### src/rtl/fetch_ctrl.sv
// Instruction-fetch sequencer: PC enable/select, imem req/ack, redirects, stalls, halt.
// Optional STALL_CNT_EN adds a saturating stall_cycles counter output.
module fetch_ctrl #(
    parameter int BOOT_CYCLES = 2,
    parameter int CNT_W       = 32
) (
    input  logic             clk,
    input  logic             reset,
    input  logic             imem_ack,
    input  logic             load_use_stall,
    input  logic             branch_taken,
    input  logic             jr_id,
    input  logic             jump_id,
    input  logic             halt,
    output logic             imem_req,
    output logic             pc_write,
    output logic [1:0]       pc_src,
    output logic             ifid_write,
    output logic             ifid_flush,
    output logic             idex_flush,
`ifdef STALL_CNT_EN
    output logic [CNT_W-1:0] stall_cycles,
`endif
    output logic             halted
);

    localparam logic [1:0] ST_BOOT  = 2'd0;
    localparam logic [1:0] ST_FETCH = 2'd1;
    localparam logic [1:0] ST_DRAIN = 2'd2;
    localparam logic [1:0] ST_HALT  = 2'd3;

    localparam logic [1:0] SRC_SEQ  = 2'd0;
    localparam logic [1:0] SRC_JUMP = 2'd1;
    localparam logic [1:0] SRC_BEQ  = 2'd2;
    localparam logic [1:0] SRC_JR   = 2'd3;

    localparam logic [3:0] BOOT_LAST = 4'(BOOT_CYCLES - 1);

    if (BOOT_CYCLES < 1 || BOOT_CYCLES > 15 || CNT_W < 1) begin : g_bad_param
        $error("fetch_ctrl: BOOT_CYCLES must be 1..15 and CNT_W >= 1");
    end

    logic [1:0] r_state;
    logic [3:0] r_boot_cnt;
    logic       r_squash;
    logic       w_redirect;

    // A stalled jr/j is not a redirect yet; only a taken branch beats the stall.
    assign w_redirect = (r_state == ST_FETCH) &&
                        (branch_taken || (!load_use_stall && (jr_id || jump_id)));

    // NOTE: every output gets a default first so no path through the case infers a latch.
    always_comb begin
        imem_req   = 1'b0;
        pc_write   = 1'b0;
        pc_src     = SRC_SEQ;
        ifid_write = 1'b0;
        ifid_flush = 1'b0;
        idex_flush = 1'b0;
        halted     = 1'b0;
        case (r_state)
            ST_FETCH: begin
                imem_req = 1'b1;
                if (branch_taken) begin
                    pc_write   = 1'b1;
                    pc_src     = SRC_BEQ;
                    ifid_flush = 1'b1;
                    idex_flush = 1'b1;
                end else if (load_use_stall) begin
                    idex_flush = 1'b1;
                end else if (jr_id) begin
                    pc_write   = 1'b1;
                    pc_src     = SRC_JR;
                    ifid_flush = 1'b1;
                end else if (jump_id) begin
                    pc_write   = 1'b1;
                    pc_src     = SRC_JUMP;
                    ifid_flush = 1'b1;
                end else if (imem_ack && !r_squash) begin
                    pc_write   = 1'b1;
                    ifid_write = 1'b1;
                end
            end
            ST_DRAIN: imem_req = 1'b1;
            ST_HALT:  halted   = 1'b1;
            default:  ;
        endcase
        // IF/ID holds a nop while reset is asserted.
        if (!reset) ifid_flush = 1'b1;
    end

    // NOTE: sequential state uses non-blocking assignments so every flop samples pre-edge values.
    always_ff @(posedge clk or negedge reset) begin
        if (!reset) begin
            r_state    <= ST_BOOT;
            r_boot_cnt <= 4'd0;
            r_squash   <= 1'b0;
        end else begin
            case (r_state)
                ST_BOOT: begin
                    if (r_boot_cnt == BOOT_LAST) r_state <= ST_FETCH;
                    else                         r_boot_cnt <= r_boot_cnt + 4'd1;
                end
                ST_FETCH: begin
                    // A redirect without the ack leaves a wrong-path fetch in flight.
                    if (w_redirect) begin
                        if (!imem_ack) r_squash <= 1'b1;
                    end else if (!load_use_stall && imem_ack) begin
                        r_squash <= 1'b0;
                    end
                    if (halt) r_state <= imem_ack ? ST_HALT : ST_DRAIN;
                end
                ST_DRAIN: if (imem_ack) r_state <= ST_HALT;
                default:  ;
            endcase
        end
    end

`ifdef STALL_CNT_EN
    logic [CNT_W-1:0] r_stall_cnt;

    always_ff @(posedge clk or negedge reset) begin
        if (!reset) begin
            r_stall_cnt <= '0;
        end else if ((r_state == ST_FETCH || r_state == ST_DRAIN) && !pc_write &&
                     r_stall_cnt != '1) begin
            r_stall_cnt <= r_stall_cnt + 1'b1;
        end
    end

    assign stall_cycles = r_stall_cnt;
`endif

endmodule

### config.mk
export PLATFORM = asap7
export DESIGN_NAME = fetch_ctrl
export DESIGN_NICKNAME = d
export VERILOG_FILES = /design/src/rtl/fetch_ctrl.sv
export SDC_FILE = /design/constraint.sdc
export NUM_CORES = 1
export LEC_CHECK = 0
export BUFFER_PORTS_ARGS = -buffer_cell BUFx2_ASAP7_75t_R
export CORE_AREA = 1 1 5.1 5.3
export CORNER = WC
export DETAILED_ROUTE_END_ITERATION = 16
export DIE_AREA = 0 0 6.1 6.3
export PLACE_DENSITY = 0.72
export SETUP_SLACK_MARGIN = 50.0
export SYNTH_ARGS = -nofsm -noshare
export SYNTH_HDL_FRONTEND = slang
export SYNTH_SLANG_ARGS = --single-unit
export TNS_END_PERCENT = 20
### constraint.sdc
# times in ps, capacitances in fF
create_clock -name clk -period 357 [get_ports clk]
set_input_delay 35.7 -clock clk [delete_from_list [all_inputs] [get_ports clk]]
set_output_delay 35.7 -clock clk [all_outputs]
set_load 1 [all_outputs]
### Word level (Yosys, flattened, before mapping)

Cells that the tools add are included.
W data, S select, Z words.

| storage, ports and cells | value |
|---|---|
| register bits after elaboration | 7 |
| latch bits | 0 |
| RAM bits | 0 |
| ROM bits | 0 |
| output and inout port bits | 8 |
| logic and storage cells | 63 |
| memories kept | 0 |

| cells by class | value |
|---|---|
| add/sub/neg operators | 1 |
| $mul | 0 |
| divide/modulo/power cells | 0 |
| $lt $le $gt $ge | 0 |
| equal/unequal tests | 8 |
| shift operators | 0 |
| multiplexer cells | 35 |
| bitwise logic cells | 1 |
| reductions and logical operators | 15 |

Operators with widths:

| operator | count |
|---|---|
| $mux W1 | 27 |
| $mux W2 | 7 |
| $ne A2 B2 Y1 const B | 4 |
| $pmux W2 S3 | 1 |
| $add A4 B1 Y4 const B | 1 |
| $eq A2 B2 Y1 const B | 2 |
| $eq A4 B1 Y1 const B | 1 |
| $logic_and A1 B1 Y1 | 4 |
| $reduce_and A4 Y1 | 1 |
| $reduce_and A3 Y1 | 1 |
| $reduce_bool A3 Y1 | 1 |
| $eq A2 B1 Y1 const B | 1 |
| $logic_not A1 Y1 | 2 |
| $logic_not A2 Y1 | 1 |
| $logic_or A1 B1 Y1 | 2 |
| $reduce_and A2 Y1 | 1 |
| $reduce_bool A2 Y1 | 1 |
| $reduce_or A2 Y1 | 1 |
| $not A1 Y1 | 1 |

### Longest topological paths before layout

Gate-level depths: netlist of the first run.

| logic depth | value |
|---|---|
| depth after elaboration | 8 |
| mapped depth | 5 |
| mapped depth without buffers | 4 |

### Worst setup path before layout of the first run

Ideal clock, no wire load.

| timing | value |
|---|---|
| kind | register to output |
| start point | reg r_state[0] |
| end point | out pc_write |
| arrival | 275.1 ps |
| data required time | 321.3 ps |
| path slack | 46.2 ps |
| cell stages (with the launch flop) | 5 |
| path buffers | 0 |
| cell sequence | DFFASRHQNx1 INVx1 OA211x2 NAND2x1 NAND2x1 |

| between the ends | value |
|---|---|
| cells in the longest elaborated chain, start to end | 2 |

Ends and longest elaborated chain:

| item | RTL line | source |
|---|---|---|
| start, declared | 43 | `logic [1:0] r_state;` |
| start signal, assigned | 111 | `if (halt) r_state <= imem_ack ? ST_HALT : ST_DRAIN;` |
| $eq A2 B1 Y1 | 61 | `case (r_state)` |
| $mux W1 | 61 |  |
| end, declared | 16 | `output logic pc_write,` |

No other way between the ends.

### Worst setup path in the final report of the first run

| timing | value |
|---|---|
| start point | reg r_state[1] |
| end point | out pc_src[0] |

| between the ends | value |
|---|---|
| cells in the longest elaborated chain, start to end | 2 |

Ends and longest elaborated chain:

| item | RTL line | source |
|---|---|---|
| $eq A2 B1 Y1 | 61 |  |
| $mux W2 | 61 |  |
| end, declared | 17 | `output logic [1:0] pc_src,` |

No other way between the ends.

==> metrics.txt, run 1 <==
switching share of power=0.2765; IO buf count=15; row count=15; Final setup viols=0; # IOs=16; commonest non-fill, non-tap cell in the layout=BUFx2; Max clock buf depth=2; H-tree depth=1; Fin. Hold Viols=0; Synth-to-Final Area Change=47.02%; Synth Instances=52; total track usage=0.04839; RSZ-0062 raised after global routing=true; peak supply drop=1.574 mV; Power Internal=approximately 0.023 mW; synthesized cell area=6.823 µm²; area occupied by registers=about 2.7 µm²; Num CTS Buffers=3; Residual DRC=0; Final Critical Period=352.6 ps; combinational power share=0.125; Placeable Area=approximately 16 µm²; Final HPWL DP=101.9 µm; slew of the pin with the lowest slew margin=89.65 ps; wire per inst=1.165 µm; M3 WL=66 µm; Net count, final=94; share of layout cells above drive strength 1=0.4941; fin cells=115; max cap viols=0; CTS tree=done; Worst EP arrival=around 320 ps; worst-path fanout max=4; 1st-iter DRT viols=8; Yosys top cell by area=DFFASRHQNx1; Filler Cells Inserted=90; Antenna Violating Nets Remaining=0; critical path class=flop to output pin; Crit. End Element=output pin; Tot Pwr=~0.031 mW; Final Cell Area=10.03 µm²; Yosys top cell area share=0.3889; register area share after synthesis=0.3889; largest net degree at the start of global routing=9; FF+latch count, synth=7; vias in the first global route=approximately 560; Reg clk slew, reported paths=between 20 and 25 ps; CP required=roughly 320 ps; multi-input logic area=between 3 and 4 µm²; die span in x=6.100 µm; M4 wire length=12 µm; post-synth cell types=21; setup slack at placement=39.65 ps; proportion of power drawn by the clock network=0.484; Placed Area=around 9 µm²; leakage=124.3 nW; worst setup margin=4.410 ps; Routed M2 length=43 µm; status=completed; most frequent cells in the layout=BUFx2, INVx1, DFFASRHQNx1, TIEHIx1, NAND2x1; skew final=4.441 ps; Pins Over Slew Limit=0; syn_area_per_cell=0.1312 µm²; Setup TNS=0 ps; Synthesis Warnings=1; clk sinks=7; Root Buffer=BUFx2; Area contributors post-synth=DFFASRHQNx1, NAND2x1, INVx1, XOR2x2, OR4x1; Die ar.=38.43 µm²; die height=between 6 and 7 µm; grt ovf=0; initial core utilization=0.4160; dpl cells=around 110; Startpoint Class=flop; vias per inst=4.913; total power per unit cell area=3139 nW/µm²; routability cong.=0.4736; via count=565; first-pass GRT wire length=roughly 230 µm; sequential share of power=0.391; Max Clk Rate=2836 MHz; ant diodes=0; 1st-pass router iterations=2; flop2flop setup slack=17 ps; Switch Pwr=0.008708 mW; WL final=about 130 µm; Final period util=0.9876; Max Used Layer=M5; worst hold path type=primary input to flop; relative max-transition margin=0.7198; worst skew pair latency=approximately 55 ps
path summary, 6_finish.rpt:
path                                from       endpoint  depth (start not counted)
min in group asynchronous          reset  r_boot_cnt[3]                          3
max                           r_state[1]      pc_src[0]                          5
min reg2reg                r_boot_cnt[3]  r_boot_cnt[3]                          1
max in group asynchronous          reset       r_squash                          3
max reg2reg                   r_state[1]  r_boot_cnt[3]                          6
min                             imem_ack       r_squash                          2
worst max-delay path, cell delays in order, from the launching register on:
cell and delay [ps]:
DFFASRHQNx1 100, BUFx3 45, NAND2x2 18, OR4x1 58, INVx1 15, BUFx3 25
state kept, by name, indices dropped and copies added (netlist names):
register / flops
r_squash: 1
r_state: 2
r_boot_cnt: 4
per-layer routing:
layer	global-route usage	vias up
M1	-	227
M2	0.08601	294
M3	0.08869	31
M4	0.02408	13
M5	0.04135	0
M6	0	0
M7	0	-
cell usage after synthesis (all sizes together):
| cell type | n |
|---|---|
| INV | 9 |
| DFFASRHQN | 7 |
| NAND2 | 7 |
| AND2 | 3 |
| AO21 | 3 |
| OR3 | 3 |
| OR4 | 3 |
| XOR2 | 3 |
| AND3 | 2 |
| NOR2 | 2 |
| OA21 | 2 |
| AOI21 | 1 |
| AOI22 | 1 |
| BUF | 1 |
| NOR3 | 1 |
| OA211 | 1 |
| OA33 | 1 |
| OR2 | 1 |
| TIEHI | 1 |
final cells by class:
cell class	instances	area share
tie cells	7	0.03052
repair buffers	24	0.1788
multi-input cells	34	0.3692
well taps	30	0.08721
clock buffers	4	0.02907
flip-flops and latches	7	0.2645
inverters	9	0.04070
through the flow:
step	hold WS, ps	util
detailed placement	39.07	0.5573
global placement	39.10	0.5573
floorplan	7.452	-
finish	4.416	0.6116
CTS	0.1272	0.6062
global route	2.756	0.6116
power groups by stage:
stage	Combinational, mW	Sequential, mW	Clock [mW]
floorplan	0.00135	0.0126	0
finish	0.00393	0.0123	0.0152
global placement	0.00356	0.0126	0
CTS	0.00379	0.0123	0.0153
detailed placement	0.00359	0.0126	0
global route	0.00422	0.0123	0.0161
what timing repair did:
action / in CTS / in global routing
hold buffers: 1 / 1
endpoints found under the hold margin: 7 / 3
resized for setup: 4 / 1
setup buffers: 4 / 0
pin swaps: 2 / 1
setup endpoints to repair: 9 / 10
kinds of logic (layout without fill, tap and decap cells):
group	after synthesis	in the layout	share of synthesized area
and+or+nand+nor	22	22	0.3077
buffers and inverters	10	37	0.07906
AOI/OAI and AO/OA	9	9	0.1453
DFF	7	7	0.3889
xor gates and xnor gates	3	3	0.07265
other	1	7	0.006410
No activity file was read; power rests on OpenSTA's default activity.
==> inputs of run 2 (changes only) <==
--- a/config.mk
+++ b/config.mk
@@ -12,6 +12,7 @@
 export DIE_AREA = 0 0 6.1 6.3
 export PLACE_DENSITY = 0.72
 export SETUP_SLACK_MARGIN = 50.0
+export SKIP_LAST_GASP = 1
 export SYNTH_ARGS = -nofsm -noshare
 export SYNTH_HDL_FRONTEND = slang
 export SYNTH_SLANG_ARGS = --single-unit
==> constraint.sdc (replaced) <==
# times in ps, capacitances in fF
create_clock -name clk -period 425 [get_ports clk]
set_input_delay 42.5 -clock clk [delete_from_list [all_inputs] [get_ports clk]]
set_output_delay 42.5 -clock clk [all_outputs]
set_load 1 [all_outputs]
==> metrics.txt, run 2 (synthesis results as in run 1) <==
status=completed (unchanged); 1st-iter DRT viols=13 (was 8); IO buf count=15 (unchanged); Synth-to-Final Area Change=38.47% (was 47.02%); ant diodes=0 (unchanged); Placeable Area=16.40 µm² (unchanged); most frequent cells in the layout=BUFx2, INVx1, DFFASRHQNx1, TIEHIx1, NAND2x1 (unchanged); skew final=3.314 ps (was 4.441 ps); leakage=109.6 nW (was 124.3 nW); GR Util M3=0.06184 (was 0.08869); Tot Pwr=0.02624 mW (was 0.03149 mW); WL final=116 µm (was 134 µm); die height=6.300 µm (unchanged); Largest Register=r_boot_cnt (unchanged); most used cell, CP=NAND2x1 (was BUFx3); H-tree depth=1 (unchanged); dpl cells=104 (was 105); busiest grt layer=M2 (was M3); CP required=383 ps (was 321 ps); die span in x=6.100 µm (unchanged); Final Critical Period=363.5 ps; biggest registers after layout=r_boot_cnt x4, r_state x2, r_squash x1 (unchanged); Largest register FFs=4 (unchanged); CP bufs+invs=2 (was 3); worst setup margin=61.48 ps (was 4.410 ps); Crit. End Element=output pin (unchanged); worst-path cell chain=INVx2 > OA211x2 > NAND2x1 > NAND2x1 > BUFx2 (was BUFx3 > NAND2x2 > OR4x1 > INVx1 > BUFx3); total power per unit cell area=2778 nW/µm² (was 3139 nW/µm²); # IOs=16 (unchanged); # Post-CTS Setup Buffers=0 (was 4); Root Buffer=BUFx2 (unchanged); Startpoint Class=flop (unchanged); Num CTS Buffers=3 (unchanged); commonest non-fill, non-tap cell in the layout=BUFx2 (unchanged); Crit path largest cell delay=92 ps (was 100 ps); worst hold path type=primary input to asynchronous set/reset pin (was primary input to flop); Pins Over Slew Limit=0 (unchanged); Final period util=0.8553; vias in the first global route=495 (was 559); Residual DRC=0 (unchanged); via count=518 (was 565); Net count, final=88 (was 94); Final HPWL DP=98.20 µm (was 101.9 µm); vias per inst=4.752 (was 4.913); 1st-pass router iterations=2 (unchanged); GR Util M4=0.02982 (was 0.02408); fin cells=109 (was 115); max cap viols=0 (unchanged); total track usage=0.03971 (was 0.04839); initial core utilization=0.4160 (unchanged); row count=15 (unchanged); worst-path fanout max=5 (was 4); clk sinks=7 (unchanged); slew of the pin with the lowest slew margin=84.31 ps (was 89.65 ps); Final setup viols=0 (unchanged); routability cong.=0.4826 (was 0.4736); relative max-transition margin=0.7365 (was 0.7198); CTS tree=done (unchanged); RSZ-0062 raised after global routing=true (unchanged); largest net degree at the start of global routing=9 (unchanged); peak supply drop=1.307 mV (was 1.574 mV); Antenna Violating Nets Remaining=0 (unchanged); critical path class=flop to output pin (unchanged); wire per inst=1.064 µm (was 1.165 µm); CP top delay family=flip-flops (unchanged); worst skew pair latency=54 ps (was 55 ps); share of layout cells above drive strength 1=0.4304 (was 0.4941); Die ar.=38.43 µm² (unchanged); CP max stage cell=DFFASRHQNx1 (unchanged); flop2flop setup slack=113 ps (was 17 ps); Max clock buf depth=2 (unchanged); M2 global-route usage=0.08601 (unchanged); Fin. Hold Viols=0 (unchanged); Setup TNS=0 ps (unchanged); grt ovf=0 (unchanged); first-pass GRT wire length=192 µm (was 226 µm); Reg clk slew, reported paths=23 ps (was 24 ps); Worst EP arrival=321 ps (was 317 ps); Max Clk Rate=2751 MHz; setup slack at placement=115.1 ps (was 39.65 ps); Core Util, Final=0.5760 (was 0.6116)
-- run 2: cell types whose count changed in the layout (fill, tap and decap cells not counted) --
cell     previous run  this run
NAND2x2             3         1
BUFx2              25        21
NAND2x1             4         6
BUFx3               3         1
-- run 2: routing by layer --
metal / up-vias / routed length, µm
M7: - / 0
M4: 10 / 13
M6: 0 / 0
M5: 0 / 8
M3: 36 / 52
M1: 215 / -
M2: 257 / 41
-- run 2: report_power, final --
group | switching [mW] | leakage (nW) | internal (mW)
clock network | 0.00538 | 3.77 | 0.00735
registers | 0.0000000000270 | 16.4 | 0.0103
logic | 0.00181 | 89.3 | 0.00126
-- run 2: worst paths after layout --
kind,cells past startpoint,end,startpoint
setup / recovery,5,ifid_flush,r_state[0]
hold / removal,2,r_boot_cnt[2],reset
setup reg to reg,5,r_boot_cnt[3],r_state[0]
hold reg to reg,1,r_boot_cnt[3],r_boot_cnt[3]
max in group asynchronous,2,r_squash,reset
min in group clk,2,r_squash,imem_ack
-- run 2: per-stage QoR --
stage | cell area [µm²] | hold WS [ps]
detailed placement | 9.054 | 45.74
global route | 9.448 | 6.589
global placement | 9.054 | 45.90
finish | 9.448 | 7.434
floorplan | 7.086 | 14.25
CTS | 9.419 | 8.052
-- run 2: area by class of cell --
cell class,count,area (µm²)
Tap cell,30,0.8748
Inverter,9,0.4082
Sequential cell,7,2.654
Fill cell,102,6.955
Clock buffer,4,0.2916
Multi-Input combinational cell,34,3.587
Timing Repair Buffer,18,1.327
Tie cell,7,0.3062
-- run 2: repair_timing --
item                                    CTS  global route
resized for setup                         0             2
hold buffers                              1             0
endpoints found under the setup margin    0             4
hold endpoints to repair                  7             0
==> inputs of run 3 (changes only) <==
--- a/config.mk
+++ b/config.mk
@@ -5,12 +5,13 @@
 export SDC_FILE = /design/constraint.sdc
 export NUM_CORES = 1
 export LEC_CHECK = 0
+export ABC_AREA = 1
 export BUFFER_PORTS_ARGS = -buffer_cell BUFx2_ASAP7_75t_R
 export CORE_AREA = 1 1 5.1 5.3
 export CORNER = WC
 export DETAILED_ROUTE_END_ITERATION = 16
 export DIE_AREA = 0 0 6.1 6.3
-export PLACE_DENSITY = 0.72
+export PLACE_DENSITY = 0.73
 export SETUP_SLACK_MARGIN = 50.0
 export SKIP_LAST_GASP = 1
 export SYNTH_ARGS = -nofsm -noshare
==> metrics.txt, run 3 <==
RSZ-0062 raised after global routing=false (was true); leakage=110.3 nW (was 109.6 nW); slew of the pin with the lowest slew margin=78.58 ps (was 84.31 ps); Net count, final=88 (unchanged); total power per unit cell area=3057 nW/µm² (was 2778 nW/µm²); Final Critical Period=345.8 ps (was 363.5 ps); worst skew pair latency=53 ps (was 54 ps); area fraction in compound gates after synthesis=0.2306 (was 0.1453); 1st-iter DRT viols=1 (was 13); 1st-pass router iterations=2 (unchanged); simple-gate share of the synthesized area=0.2247 (was 0.3077); multi-input logic area=4.010 µm² (was 3.587 µm²); syn_area_per_cell=0.1384 µm² (was 0.1312 µm²); Setup TNS=0 ps (unchanged); Final Cell Area=9.856 µm² (was 9.448 µm²); worst hold path type=primary input to asynchronous set/reset pin (unchanged); biggest registers after layout=r_boot_cnt x4, r_state x2, r_squash x1 (unchanged); ant diodes=0 (unchanged); Filler Cells Inserted=100 (was 102); skew final=2.946 ps (was 3.314 ps); FFs w/ async S/R, synth=1.000 (unchanged); die height=6.300 µm (unchanged); Placed Area=9.346 µm² (was 9.054 µm²); Final setup viols=0 (unchanged); synthesized cell area=7.334 µm² (was 6.823 µm²); Crit. End Element=output pin (unchanged); Synth Flop Type=DFFASRHQNx1 (unchanged); Crit path largest cell delay=100 ps (was 92 ps); clk sinks=7 (unchanged); most frequent cells after synthesis=INVx1, DFFASRHQNx1, AOI21x1, NOR2x1, OAI21x1 (was INVx1, DFFASRHQNx1, NAND2x1); Max Clk Rate=2892 MHz (was 2751 MHz); Placeable Area=16.40 µm² (unchanged); area occupied by registers=2.654 µm² (unchanged); CP required=383 ps (about the same); most frequent cells in the layout=BUFx2, INVx1, DFFASRHQNx1, TIEHIx1 (was BUFx2, INVx1, DFFASRHQNx1, TIEHIx1, NAND2x1); post-cts sizing count=0 (unchanged); vias in the first global route=519 (was 495); critical path class=flop to output pin (unchanged); combinational power share=0.156 (was 0.120); Synthesis Warnings=1 (unchanged); routability cong.=0.4722 (was 0.4826); via count=530 (was 518); Fin. Hold Viols=0 (unchanged); Pins Over Slew Limit=0 (unchanged); Largest Register=r_boot_cnt (unchanged); row count=15 (unchanged); Yosys top cell area share=0.3618 (was 0.3889); Antenna Violating Nets Remaining=0 (unchanged); adder-cell share of the synthesized area=0 (unchanged); Synth-to-Final Area Change=34.39% (was 38.47%); Largest register FFs=4 (unchanged); FF+latch count, synth=7 (unchanged); # IOs=16 (unchanged); XOR/XNOR Fraction of Synth Area=0.09145 (was 0.07265); Reg clk slew, reported paths=23 ps (about the same); WL final=113 µm (was 116 µm); Area contributors post-synth=DFFASRHQNx1, AOI21x1, OAI21x1, NOR2x1, INVx1 (was DFFASRHQNx1, NAND2x1, INVx1, XOR2x2, OR4x1); Root Buffer=BUFx2 (unchanged); proportion of power drawn by the clock network=0.422 (was 0.485); worst-path cell chain=INVx2 > NOR2x2 > OA211x2 > BUFx2 (was INVx2 > OA211x2 > NAND2x1 > NAND2x1 > BUFx2); Switch Pwr=0.009024 mW (was 0.007191 mW); H-tree depth=1 (unchanged); count leader, synth=INVx1 (unchanged); vias per inst=4.862 (was 4.752); register area share after synthesis=0.3618 (was 0.3889); CP max stage cell=DFFASRHQNx1 (unchanged); grt ovf=0 (unchanged); Synth Instances=53 (was 52); largest family of logic cells by synthesized area=compound AO/OA/AOI/OAI gates (was simple AND/OR/NAND/NOR gates); Worst EP arrival=303 ps (was 321 ps); initial core utilization=0.4471 (was 0.4160); Final period util=0.8136 (was 0.8553); switching share of power=0.2994 (was 0.2740); Die ar.=38.43 µm² (unchanged); Yosys top cell by area=DFFASRHQNx1 (unchanged); Power Internal=0.02100 mW (was 0.01894 mW); die span in x=6.100 µm (unchanged); relative max-transition margin=0.7544 (was 0.7365); worst-path fanout max=6 (was 5); share of layout cells above drive strength 1=0.4304 (unchanged); CTS tree=done (unchanged); Startpoint Class=flop (unchanged); IO buf count=15 (unchanged); sequential share of power=0.422 (was 0.394); status=completed (unchanged); post-synth cell types=23 (was 21); first-pass GRT wire length=196 µm (was 192 µm); Max clock buf depth=2 (unchanged); total track usage=0.04107 (was 0.03971); Num CTS Buffers=3 (unchanged); commonest non-fill, non-tap cell in the layout=BUFx2 (unchanged); largest net degree at the start of global routing=9 (unchanged); Residual DRC=0 (unchanged); Reg2Reg Depth=6 (was 5); max cap viols=0 (unchanged); wire per inst=1.037 µm (was 1.064 µm); peak supply drop=0.8377 mV (was 1.307 mV); Final HPWL DP=96.70 µm (was 98.20 µm)
==> run 3: changes by cell type in the layout (fill, tap and decap cells not counted), sizes merged, moves of 2 or more <==
cell / change
NOR2: +5
AOI21: +4
OAI21: +4
NAND2: -3
OR3: -3
OR4: -3
AND2: -2
AND3: -2
==> run 3: kinds of logic (layout without fill, tap and decap cells) <==
group,after synthesis,count (layout)
buffers and inverters,11,31
flip-flops,7,7
other,1,7
AO/OA/AOI/OAI,15,15
XOR/XNOR,4,4
AND/OR/NAND/NOR,15,15
==> run 3: critical path, delay by kind of cell, from the launching register on <==
kind,cells,cell delay [ps]
buf+inv,2,59
compound gates,1,61
simple gates,1,28
flops,1,100
==> run 3: routing by layer <==
metal  track usage  routed length, µm  up-vias
M1               -                  -      210
M4         0.01835                 11       15
M6               0                  0        0
M5         0.03591                 12        0
M3         0.06916                 53       28
M2         0.08195                 37      277
M7               0                  0        -
==> run 3: worst paths after layout <==
kind / start / endpoint / slack, ps
max: r_state[1] / pc_src[0] / 79
min: reset / r_state[0] / 8
max reg2reg: r_state[0] / r_boot_cnt[3] / 96
min reg2reg: r_boot_cnt[3] / r_boot_cnt[3] / 86
max in group asynchronous: reset / r_boot_cnt[0] / 398
min in group clk: halt / r_state[1] / 24
==> run 3: cell type report <==
class | instances | area share
Clock buffer | 4 | 0.02959
Inverter | 9 | 0.04142
Multi-Input combinational cell | 34 | 0.4068
Sequential cell | 7 | 0.2692
Tap cell | 30 | 0.08876
Tie cell | 7 | 0.03107
Timing Repair Buffer | 18 | 0.1331
==> run 3: per-stage QoR <==
stage	hold slack, ps	total power [mW]	instances	worst slack, ps	utilization
floorplan	14.25	0.01523	59	107.8	-
global placement	45.73	0.01752	102	94.06	0.5698
detailed placement	46.16	0.01760	102	87.32	0.5698
CTS	7.799	0.03049	109	77.53	0.6009
global route	5.060	0.03164	109	66.73	0.6009
finish	7.945	0.03013	109	79.24	0.6009
==> run 3: power groups by stage <==
stage | Combinational (mW) | Clock [mW] | Sequential (mW)
final | 0.00469 | 0.0127 | 0.0127
after global routing | 0.00502 | 0.0139 | 0.0128
after CTS | 0.00474 | 0.0130 | 0.0127
after detailed placement | 0.00461 | 0 | 0.0130
after global placement | 0.00454 | 0 | 0.0130
after floorplan | 0.00238 | 0 | 0.0128
==> run 3: timing repair <==
action                                  4_1_cts  5_1_grt
setup buffers                                 2        0
hold buffers                                  1        0
endpoints found under the setup margin        5        0
hold endpoints to repair                      7        0
